### src/rtl/fp_posit_acc_pipe.sv
// Pipelined aligned accumulator: aligns sign/exponent/fraction terms to a shared
// exponent, sums a programmed number of them with saturation, then hands the result off.
module fp_posit_acc_pipe #(
  parameter int ACC_W = 32,
  parameter int IN_W  = 14,
  parameter int EXP_W = 5,
  parameter int CNT_W = 8
) (
  input  logic             clk,
  input  logic             rst,
  input  logic             start,
  input  logic [EXP_W-1:0] exp_set,
  input  logic [CNT_W-1:0] num_terms,
  input  logic             in_valid,
  output logic             in_ready,
  input  logic             sign_in,
  input  logic [EXP_W-1:0] exp_in,
  input  logic [IN_W-1:0]  frac_in,
  output logic             out_valid,
  input  logic             out_ready,
  output logic [ACC_W-1:0] acc_out,
  output logic [EXP_W-1:0] exp_out,
  output logic             overflow,
  output logic             busy
);

  // Wide enough to hold the largest left shift without losing bits, and at least ACC_W+1.
  localparam int SHW = ((IN_W + (1 << EXP_W)) > ACC_W) ? (IN_W + (1 << EXP_W)) : (ACC_W + 1);

  typedef enum logic [1:0] {IDLE, ACCUM, DRAIN, DONE} state_t;

  state_t                   state, nstate;
  logic signed [ACC_W-1:0]  acc;
  logic [EXP_W-1:0]         exp_lat;
  logic [CNT_W-1:0]         num_lat;
  logic [CNT_W-1:0]         cnt;
  logic                     ovf_r;

  logic [ACC_W-1:0]         aligned_p0;
  logic                     sign_p0;
  logic                     sat_p0;
  logic                     vld_p0;
  logic                     vld_p1;

  logic                     accept;
  logic                     last_term;
  logic [ACC_W-1:0]         aligned_s1;
  logic                     sat_s1;
  logic signed [ACC_W-1:0]  acc_nxt;
  logic                     add_ovf;

  // Returns {saturated, magnitude}; magnitude always fits below the accumulator sign bit.
  function automatic logic [ACC_W:0] align_term(input logic [IN_W-1:0]  frac,
                                                input logic [EXP_W-1:0] e,
                                                input logic [EXP_W-1:0] eset);
    logic signed [EXP_W:0] diff;
    logic [EXP_W:0]        rshift;
    logic [SHW-1:0]        wide;
    logic [ACC_W-1:0]      res;
    logic                  sat;
    diff   = signed'({1'b0, e}) - signed'({1'b0, eset});
    rshift = '0;
    wide   = '0;
    res    = '0;
    sat    = 1'b0;
    if (diff >= 0) begin
      wide = {{(SHW-IN_W){1'b0}}, frac} << diff[EXP_W-1:0];
      if (|wide[SHW-1:ACC_W-1]) begin
        sat = 1'b1;
        res = {1'b0, {(ACC_W-1){1'b1}}};
      end else begin
        res = wide[ACC_W-1:0];
      end
    end else begin
      rshift = unsigned'(-diff);
      if (int'(rshift) < IN_W)
        res = ACC_W'(frac >> rshift);
    end
    return {sat, res};
  endfunction

  // Returns {clamped, result}; ACC_W+1 bits are enough since the magnitude is below 2^(ACC_W-1).
  function automatic logic [ACC_W:0] sat_add(input logic signed [ACC_W-1:0] a,
                                             input logic [ACC_W-1:0]        mag,
                                             input logic                    sub);
    logic signed [ACC_W:0] sum;
    logic [ACC_W-1:0]      res;
    logic                  clamp;
    if (sub)
      sum = {a[ACC_W-1], a} - signed'({1'b0, mag});
    else
      sum = {a[ACC_W-1], a} + signed'({1'b0, mag});
    clamp = sum[ACC_W] ^ sum[ACC_W-1];
    if (!clamp)
      res = sum[ACC_W-1:0];
    else if (sum[ACC_W])
      res = {1'b1, {(ACC_W-1){1'b0}}};
    else
      res = {1'b0, {(ACC_W-1){1'b1}}};
    return {clamp, res};
  endfunction

  assign accept    = in_valid & in_ready;
  assign last_term = accept && (cnt == num_lat - 1'b1);

  always_comb begin
    {sat_s1, aligned_s1} = align_term(frac_in, exp_in, exp_lat);
    {add_ovf, acc_nxt}   = sat_add(acc, aligned_p0, sign_p0);
  end

  always_ff @(posedge clk) begin
    if (rst)
      state <= IDLE;
    else
      state <= nstate;
  end

  always_comb begin
    nstate = state;
    case (state)
      IDLE:    if (start) nstate = (num_terms == '0) ? DONE : ACCUM;
      ACCUM:   if (last_term) nstate = DRAIN;
      DRAIN:   if (!vld_p0 && !vld_p1) nstate = DONE;
      DONE:    if (out_ready) nstate = IDLE;
      default: nstate = IDLE;
    endcase
  end

  always_comb begin
    in_ready  = (state == ACCUM) && (cnt < num_lat);
    out_valid = (state == DONE);
    busy      = (state != IDLE);
  end

  // Stage 1: alignment, registered on the accept edge
  always_ff @(posedge clk) begin
    if (accept) begin
      aligned_p0 <= aligned_s1;
      sat_p0     <= sat_s1;
      sign_p0    <= sign_in;
    end
  end

  // Stage 2: saturating accumulate, plus control and latched operands
  always_ff @(posedge clk) begin
    if (rst) begin
      acc     <= '0;
      exp_lat <= '0;
      num_lat <= '0;
      cnt     <= '0;
      ovf_r   <= 1'b0;
      vld_p0  <= 1'b0;
      vld_p1  <= 1'b0;
    end else begin
      vld_p0 <= accept;
      vld_p1 <= vld_p0;
      if (accept)
        cnt <= cnt + 1'b1;
      if (state == IDLE && start) begin
        exp_lat <= exp_set;
        num_lat <= num_terms;
        acc     <= '0;
        ovf_r   <= 1'b0;
        cnt     <= '0;
      end else if (vld_p0) begin
        acc   <= acc_nxt;
        ovf_r <= ovf_r | sat_p0 | add_ovf;
      end
    end
  end

  assign acc_out  = acc;
  assign exp_out  = exp_lat;
  assign overflow = ovf_r;

endmodule

### config.mk
export PLATFORM = asap7
export DESIGN_NAME = fp_posit_acc_pipe
export DESIGN_NICKNAME = d
export VERILOG_FILES = /design/src/rtl/fp_posit_acc_pipe.sv
export SDC_FILE = /design/constraint.sdc
export NUM_CORES = 1
export LEC_CHECK = 0
export ABC_AREA = 0
export BUFFER_PORTS_ARGS = -buffer_cell BUFx2_ASAP7_75t_R
export CORE_MARGIN = 2
export CORE_UTILIZATION = 35
export CORNER = BC
export DETAILED_ROUTE_END_ITERATION = 7
export GPL_ROUTABILITY_DRIVEN = 0
export PLACE_DENSITY = 0.49
export SLEW_MARGIN = 20
export SYNTH_ARGS = -nofsm -noshare
export SYNTH_HDL_FRONTEND = slang
export SYNTH_SLANG_ARGS = --single-unit
### constraint.sdc
# times in ps, capacitances in fF
create_clock -name clk -period 610 [get_ports clk]
set_input_delay 122 -clock clk [delete_from_list [all_inputs] [get_ports clk]]
set_output_delay 122 -clock clk [all_outputs]
set_load 0.5 [all_outputs]
# After elaboration in Yosys (flattened, before gate mapping)
# Index checks and enable logic that the tools add are counted.
# op_classes
n_reduce_logical	12
bitwise_logic	4
order_cmp	3
addsub	6
n_eq_ne	8
mux	13
n_shift	2
# ops
operator	n
32-bit two-way mux	5
14-bit by 5-bit left shift with 46-bit output	1
33-bit by 32-bit adder with 33-bit output	1
33-bit two-way mux	1
33-bit by 32-bit subtractor with 33-bit output	1
14-bit by 6-bit right shift with 32-bit output	1
15-bit OR reduction	1
2-bit two-way mux	5
8-bit by 1-bit adder with 8-bit output, second input constant	1
8-bit == test	1
8-bit logical NOT	1
8-bit < comparator	1
2-bit case mux with 4 select lines	1
8-bit by 1-bit subtractor with 8-bit output, second input constant	1
6-bit by 1-bit greater-or-equal comparator with 1-bit output, second input constant	1
6-bit by 4-bit < comparator with 1-bit output, second input constant	1
2-bit inequality test, second input constant	3
6-bit negation	1
5-bit by 5-bit subtractor with 6-bit output	1
2-bit == test, second input constant	2
1-bit logical AND	4
4-bit AND reduction	1
2-bit by 1-bit == test with 1-bit output, second input constant	1
1-bit logical NOT	2
8 further kinds	9
# word_totals
out_inout_bits	41
regBits	92
word_cells	59

# Depth between registers and ports, before layout
# Gate-level depths: netlist (run 1).
# depth
word_depth	6
depth_mapped	18
ltp_nobuf	17

# Least setup slack after synthesis (run 1)
# OpenSTA, ideal clock, no wires.
# synth_timing
kind	input to register
startpoint	in exp_in[0]
endpoint	reg aligned_p0[4]
setup_time_ps	15.1
path_slack_ps	120.8
arrival_time_ps	474.1
stages	17
path_buffers	3
t_required_ps	594.9
path_cell_list	NOR2x1 > FAx1 > INVx1 > FAx1 > INVx1 > BUFx2 > NAND3x1 > AOI221x1 > AND5x1 > OA21x2 > BUFx2 > OR2x2 > NAND2x1 > BUFx2 > AO21x1 > OA21x2 > OA21x2
# synth_via
elab_chain_len	5
# synth_lines
item	line_no	source
start, declared	17	input logic [EXP_W-1:0] exp_in,
5-bit by 5-bit subtractor with 6-bit output (*)	61	diff = signed'({1'b0, e}) - signed'({1'b0, eset});
6-bit negation or 14-bit by 5-bit left shift with 46-bit output (tied branches)	75, 67	
6-bit by 4-bit < comparator with 1-bit output, or another cell as far along	76	if (int'(rshift) < IN_W)
32-bit two-way mux (on tied branches)	76, 68	
32-bit two-way mux (*)	66	if (diff >= 0) begin
end signal, assigned	138	aligned_p0 <= aligned_s1;
end, declared	39	logic [ACC_W-1:0] aligned_p0;
# Mark *: on every way between the ends. The rest lies on a longest branch, timed or not.
# A chain may end at the register's enable or synchronous reset.

# Worst setup path after layout (run 1)
# layout_timing
startpoint	reg sign_p0
endpoint	reg acc[0] (netlist: acc_out[0])
# layout_via
elab_chain_len	3
# layout_lines
item	line_no	source
start, declared	40	logic sign_p0;
start signal, assigned	140	sign_p0 <= sign_in;
33-bit two-way mux (*)	89	if (sub)
32-bit two-way mux or 1-bit bitwise XOR (tied branches)	96, 93	
32-bit two-way mux (*)	94	if (!clamp)
end signal, assigned	166	acc <= acc_nxt;
end, declared	33	logic signed [ACC_W-1:0] acc;
# Marks and branches as above.

==> metrics.csv, run 1 <==
metric;value;unit
outcome;completed;
Tot Pwr;2160;uW
Num CTS Buffers;9;
FFs w/ async S/R, synth;0;%
Die ar.;606;sq um
htree depth;3;
Seq cells post-synth;92;
number of global-route vias before repair;10200;
Max Cap Violations;0;
RSZ-0062 raised after global routing;no;
first-pass GRT wire length;5.81;mm
M4 wire length;246;um
Worst Path Class, Setup;flip-flop to flip-flop;
Die Span Y;24.6;um
startpoint types;flip-flop;
Worst setup EP type;flip-flop;
synth top area cells;DFFHQNx1, XNOR2x2, AO21x1;
GRT Residual Overflow;0;
First-pass DRT Iterations;6;
Routed M3 length;1.81;mm
Avg WL per Cell;2.62;um
post-synthesis cell count;1283;
most common cell in the synthesized netlist;AO21x1;
boundary pin count;79;
ANT cells;0;
via count;11600;
Commonest cells post-synth;AO21x1, NAND2x1, INVx1;
DP Cell Count;1444;
CTS tree;built;
Total GRT Usage;7.37;%
Max Freq;2010;MHz
cts hold-fix bufs;0;
Worst Max-Slew Pin Slew;160;ps
Worst IR Drop VDD;2650;uV
Most used DFF post-synth;DFFHQNx1;
Post-route DRC;0;
Post-DRT Antenna Nets;0;
final wirelength;3.82;mm
largest net degree at the start of global routing;56;
nets;1348;
average size of a mapped cell;0.116;sq um
Die X;24.6;um
WP data arrival;551;ps
clock-pin transition on the worst setup and hold timing paths;24;ps
PD cells;13900;nW/um^2
CP required;663;ps
syn_nets;1326;
register area share after synthesis;18.0;%
Slew Viols, Final;0;
M2 WL;1.72;mm
Worst Hold Class;flip-flop to flip-flop;
worst-path maximum fanout;55;
post-CTS repair timing setup buffer count;0;
clock skew;5.04;ps
vias per cell;7.97;
Syn-to-layout area delta;4.58;%
final setup TNS;0;ps
clock buffer depth;2;
Post-CTS Resized;0;
initial core utilization;35.8;%
Multi-input gate area;110;sq um
row cnt;75;
drt initial violations;264;
fillcell total;2139;
relative slew slack;49.9;%
Worst-Skew Late Latency;54;ps
register area;26.8;sq um
post-synthesis cell area;149;sq um
area share of the largest cell type after synthesis;18.0;%
Final Instance Count excl. Fillers;1460;
share of layout cells above drive strength 1;38.7;%
post-synth cell types;48;
number of buffers added on ports;78;
period utilization;81.5;%
minimum clock period;497;ps
Core Area;416;sq um
Finish-stage setup viols;0;
dominant cell type by area after synthesis;DFFHQNx1;
static leakage;0.105;uW
post-DP HPWL;3.06;mm
Synth warnings;1;
final hold vios;0;
root buffer cell;BUFx4;
# clock sinks;92;
-- cell families (layout without fill, tap and decap cells) --
group	after synthesis	count (layout)	synth area share [%]
adder cells (fa/ha/maj)	29	29	2.80
XOR/XNOR	103	103	11.2
AND/OR/NAND/NOR	451	451	28.3
AO/OA/AOI/OAI	414	414	31.7
flip-flops	92	92	18.0
buffers and inverters	194	221	7.97
-- final timing paths --
check | cells past startpoint | end | start | slack, ps
max reg2reg | 14 | acc_out[0]$_SDFFE_PP0P_ | sign_p0$_DFFE_PP_ | 113
min reg2reg | 1 | aligned_p0[31]$_SDFFCE_PP0P_ | aligned_p0[31]$_SDFFCE_PP0P_ | 44
min | 1 | aligned_p0[31]$_SDFFCE_PP0P_ | aligned_p0[31]$_SDFFCE_PP0P_ | 44
max | 14 | acc_out[0]$_SDFFE_PP0P_ | sign_p0$_DFFE_PP_ | 113
-- sequential cells by signal, summed over array words and instances (netlist names) --
| name | count |
|---|---|
| exp_out | 5 |
| sign_p0 | 1 |
| num_lat | 8 |
| aligned_p0 | 32 |
| cnt | 8 |
| state | 2 |
| acc_out | 32 |
| vld_p1 | 1 |
| sat_p0 | 1 |
| vld_p0 | 1 |
| overflow | 1 |
-- through the flow --
step / utilization (%) / worst slack, ps / hold slack (ps) / area (sq um)
2_1_floorplan: - / 121 / 39.3 / 149
4_1_cts: 37.4 / 116 / 44.2 / 156
6_report: 37.4 / 113 / 44.5 / 156
3_5_place_dp: 36.8 / 82.7 / 43.0 / 153
3_3_place_gp: 36.8 / 84.3 / 43.2 / 153
5_1_grt: 37.4 / 97.7 / 45.9 / 156
-- worst max-delay path, stage by stage, from the launching register on --
cell and delay, ps:
DFFHQNx1 48, BUFx3 28, INVx4 30, AOI21x1 32
OA211x2 33, OR4x1 35, OR2x2 24, OA211x2 22
OA211x2 27, OA21x2 22, OA31x2 19, XNOR2x2 35
BUFx3 34, OA221x2 41, OR3x1 19
-- power by group --
part | internal, uW | switching [uW] | leakage (uW)
clock | 69.4 | 98.8 | 0.00172
combinational | 784 | 790 | 0.0887
sequential | 319 | 96.5 | 0.0148
-- layout make-up --
cell class,count,area share [%]
multi-input combinational,997,70.8
sequential,92,17.2
timing repair buffer,90,4.33
inverter,115,3.26
tap,150,2.81
clock buffer,11,0.947
clock inverter,5,0.647
-- routing by layer --
| layer | global-route usage, % | vias up | share of wire, % |
|---|---|---|---|
| M7 | 0 | - | 0 |
| M2 | 18.2 | 6502 | 45 |
| M5 | 1.24 | 0 | 1.4 |
| M3 | 14.3 | 494 | 47 |
| M1 | - | 4588 | - |
| M6 | 0 | 0 | 0 |
| M4 | 1.98 | 48 | 6.4 |
-- cells in the final DEF, fill, tap and decap left out, drive strengths merged, types with 5 or more instances in the layout --
| cell | n |
|---|---|
| AO21 | 136 |
| NAND2 | 124 |
| INV | 118 |
| BUF | 101 |
| DFFHQN | 92 |
| XNOR2 | 84 |
| OA211 | 72 |
| AND2 | 70 |
| OA21 | 68 |
| AND3 | 65 |
| OR3 | 41 |
| NOR2 | 37 |
| OAI21 | 32 |
| OR2 | 32 |
| AND4 | 31 |
| AOI21 | 26 |
| MAJ | 24 |
| XOR2 | 19 |
| AO32 | 19 |
| OR4 | 17 |
| AND5 | 16 |
| AO221 | 11 |
| AO31 | 9 |
| OA31 | 9 |
| NAND3 | 8 |
| AO22 | 6 |
| AOI22 | 6 |
| OR5 | 5 |
| NOR3 | 5 |
| FA | 5 |
(Power assumes the default switching activity.)
==> run 2, diff against run 1 <==
--- a/config.mk
+++ b/config.mk
@@ -12,7 +12,7 @@
 export CORNER = BC
 export DETAILED_ROUTE_END_ITERATION = 7
 export GPL_ROUTABILITY_DRIVEN = 0
-export PLACE_DENSITY = 0.49
+export PLACE_DENSITY = 0.51
 export SLEW_MARGIN = 20
 export SYNTH_ARGS = -nofsm -noshare
 export SYNTH_HDL_FRONTEND = slang
==> constraint.sdc (replaced) <==
# times in ps, capacitances in fF
create_clock -name clk -period 410 [get_ports clk]
set_input_delay 82 -clock clk [delete_from_list [all_inputs] [get_ports clk]]
set_output_delay 82 -clock clk [all_outputs]
set_load 0.5 [all_outputs]
==> run 2 against run 1 <==
  * Count of clock-buffer cells in the layout decreased by 2
  * Clock skew rose by 1.3 ps
  * Largest power group unchanged
  * Combinational power up 73%
  * Non-clock buffer count grew 144
  * Critical path type unchanged
  * Highest routed layer unchanged
  * Critical path depth did not move
  * Setup slack worse by 100 ps
  * Utilization increased by 3.4 points
==> metrics.csv, run 2 (synthesis gave the netlist of run 1 again) <==
metric;value;unit;change
ANT cells;0;;unchanged
# clock sinks;92;;unchanged
Worst-Skew Late Latency;57;ps;was 54 ps
Internal Power;1970;uW;was 1170 uW
Final Instance Count excl. Fillers;1604;;was 1460
R2R Path Start;aligned_p0[0]$_DFFE_PP_;;was sign_p0$_DFFE_PP_
minimum clock period;400;ps;was 497 ps
nets;1492;;was 1348
Worst setup EP type;flip-flop;;unchanged
number of buffers added on ports;78;;unchanged
relative slew slack;63.7;%;was 49.9%
clock skew;6.39;ps;was 5.04 ps
largest net degree at the start of global routing;43;;was 56
Post-DRT Antenna Nets;0;;unchanged
most frequent cells in the layout;BUFx3, AO21x1, NAND2x1, INVx1, DFFHQNx1;;was AO21x1, NAND2x1, INVx1, DFFHQNx1, BUFx2
Finish-stage setup viols;0;;unchanged
First-pass DRT Iterations;4;;was 6
M2 WL;1.66;mm;was 1.72 mm
Max Cap Violations;0;;unchanged
worst-path maximum fanout;15;;was 55
htree depth;3;;unchanged
PD cells;20600;nW/um^2;was 13900 nW/um^2
vias per cell;7.50;;was 7.97
most common cell after layout, fill and taps aside;BUFx3;;was AO21x1
period utilization;97.6;%;was 81.5%
GRT Residual Overflow;0;;unchanged
outcome;completed;;unchanged
Slew Viols, Final;0;;unchanged
number of global-route vias before repair;10800;;was 10200
worst reg2reg path endpoint;acc_out[24]$_SDFFE_PP0P_;;was acc_out[0]$_SDFFE_PP0P_
CTS tree;built;;unchanged
Die Span Y;24.6;um;unchanged
CP required;455;ps;was 663 ps
Die ar.;606;sq um;unchanged
final hold vios;0;;unchanged
capture point of the worst path;acc_out[24]$_SDFFE_PP0P_;;was acc_out[0]$_SDFFE_PP0P_
switching share of power;43.7;%;was 45.7%
Post-route DRC;0;;unchanged
clock buffer depth;2;;unchanged
static leakage;0.119;uW;was 0.105 uW
post-CTS repair timing setup buffer count;0;;unchanged
Worst Hold Class;input pin to flip-flop;;was flip-flop to flip-flop
cells on worst reg2reg path;14;;unchanged
first-pass GRT wire length;5.80;mm;was 5.81 mm
hold_ws;31.0;ps;was 44.5 ps
Max Freq;2500;MHz;was 2010 MHz
Avg WL per Cell;2.37;um;was 2.62 um
Switch Pwr;1530;uW;was 985 uW
drt initial violations;245;;was 264
Num CTS Buffers;9;;unchanged
initial core utilization;35.8;%;unchanged
via count;12000;;was 11600
DP Cell Count;1588;;was 1444
boundary pin count;79;;unchanged
startpoint types;flip-flop;;unchanged
Clock power frac;6.6;%;was 7.8%
Syn-to-layout area delta;14.0;%;was 4.58%
final core utilization;40.8;%;was 37.4%
crit path launch;aligned_p0[0]$_DFFE_PP_;;was sign_p0$_DFFE_PP_
WP data arrival;445;ps;was 551 ps
fillcell total;2203;;was 2139
RSZ-0062 raised after global routing;no;;unchanged
Worst Max-Slew Pin Slew;116;ps;was 160 ps
sequential share of power;16.1;%;was 19.3%
R2R setup slack;10;ps;was 113 ps
clock-pin transition on the worst setup and hold timing paths;28;ps;was 24 ps
Worst Path Class, Setup;flip-flop to flip-flop;;unchanged
share of layout cells above drive strength 1;45.1;%;was 38.7%
final wirelength;3.80;mm;was 3.82 mm
Die X;24.6;um;unchanged
root buffer cell;BUFx4;;unchanged
Core Area;416;sq um;unchanged
Worst IR Drop VDD;4370;uV;was 2650 uV
M4 wire length;202;um;was 246 um
post-DP HPWL;3.17;mm;was 3.06 mm
row cnt;75;;unchanged
Routed M3 length;1.87;mm;was 1.81 mm
Total GRT Usage;7.35;%;was 7.37%
proportion of power drawn by combinational gates;77.3;%;was 72.9%
-- run 2: layout make-up --
type | instances | area (sq um) | area share [%]
well taps | 150 | 4.37 | 2.58
multi-input cells | 997 | 110 | 65.1
flip-flops and latches | 92 | 26.8 | 15.8
inverters | 115 | 5.07 | 2.99
repair buffers | 234 | 20.4 | 12.0
clock buffers | 9 | 0.919 | 0.541
clock inverters | 7 | 1.66 | 0.980
-- run 2: power by group through the flow --
stage          clock network [uW]  registers, uW  logic (uW)
2_1_floorplan                   0            568        2230
3_3_place_gp                    0            580        2700
3_5_place_dp                    0            580        2700
4_1_cts                       235            565        2710
5_1_grt                       244            573        2810
6_report                      230            565        2710
-- run 2: through the flow --
stage / power, uW / TNS [ps] / setup WS, ps / area [sq um]
after floorplan: 2790 / -176 / -19.5 / 149
after global placement: 3280 / -109 / -16.8 / 167
after detailed placement: 3280 / -150 / -19.8 / 167
after CTS: 3510 / 0 / 11.1 / 170
after global routing: 3630 / 0 / 0.0300 / 170
final: 3500 / 0 / 10.0 / 170
-- run 2: worst min-delay path by stage --
| stage | start | to | slack [ps] | cells after the start |
|---|---|---|---|---|
| 2_1_floorplan | aligned_p0[31]$_SDFFCE_PP0P_ | aligned_p0[31]$_SDFFCE_PP0P_ | 39 | 1 |
| 3_3_place_gp | aligned_p0[31]$_SDFFCE_PP0P_ | aligned_p0[31]$_SDFFCE_PP0P_ | 43 | 1 |
| 3_5_place_dp | aligned_p0[31]$_SDFFCE_PP0P_ | aligned_p0[31]$_SDFFCE_PP0P_ | 43 | 1 |
| 4_1_cts | rst | state[1]$_SDFFE_PP0P_ | 26 | 2 |
| 5_1_grt | rst | state[1]$_SDFFE_PP0P_ | 26 | 2 |
| 6_report | rst | state[1]$_SDFFE_PP0P_ | 31 | 2 |
-- run 2: metal layers --
metal	global-route usage, %	part of all wire (%)
M4	1.78	5.3
M5	1.46	1.6
M3	14.9	49
M7	0	0
M2	17.4	44
M6	0	0
-- run 2: worst max-delay path, cell delays in order (launching register included) --
cell and delay [ps]:
DFFHQNx1 46, BUFx3 19, AND4x2 32, AND3x4 31
AO21x2 22, XNOR2x1 21, XNOR2x2 32, OR4x1 31
OR5x1 28, AO21x1 17, AND3x1 13, XNOR2x2 24
BUFx3 25, MAJx2 22, OA211x2 18
-- run 2: what timing repair did --
| item | CTS | global route |
|---|---|---|
| gates resized for setup | 0 | 2 |
| setup endpoints to repair | 0 | 8 |
| hold buffers | 0 | 0 |
| endpoints found under the hold margin | 0 | 0 |
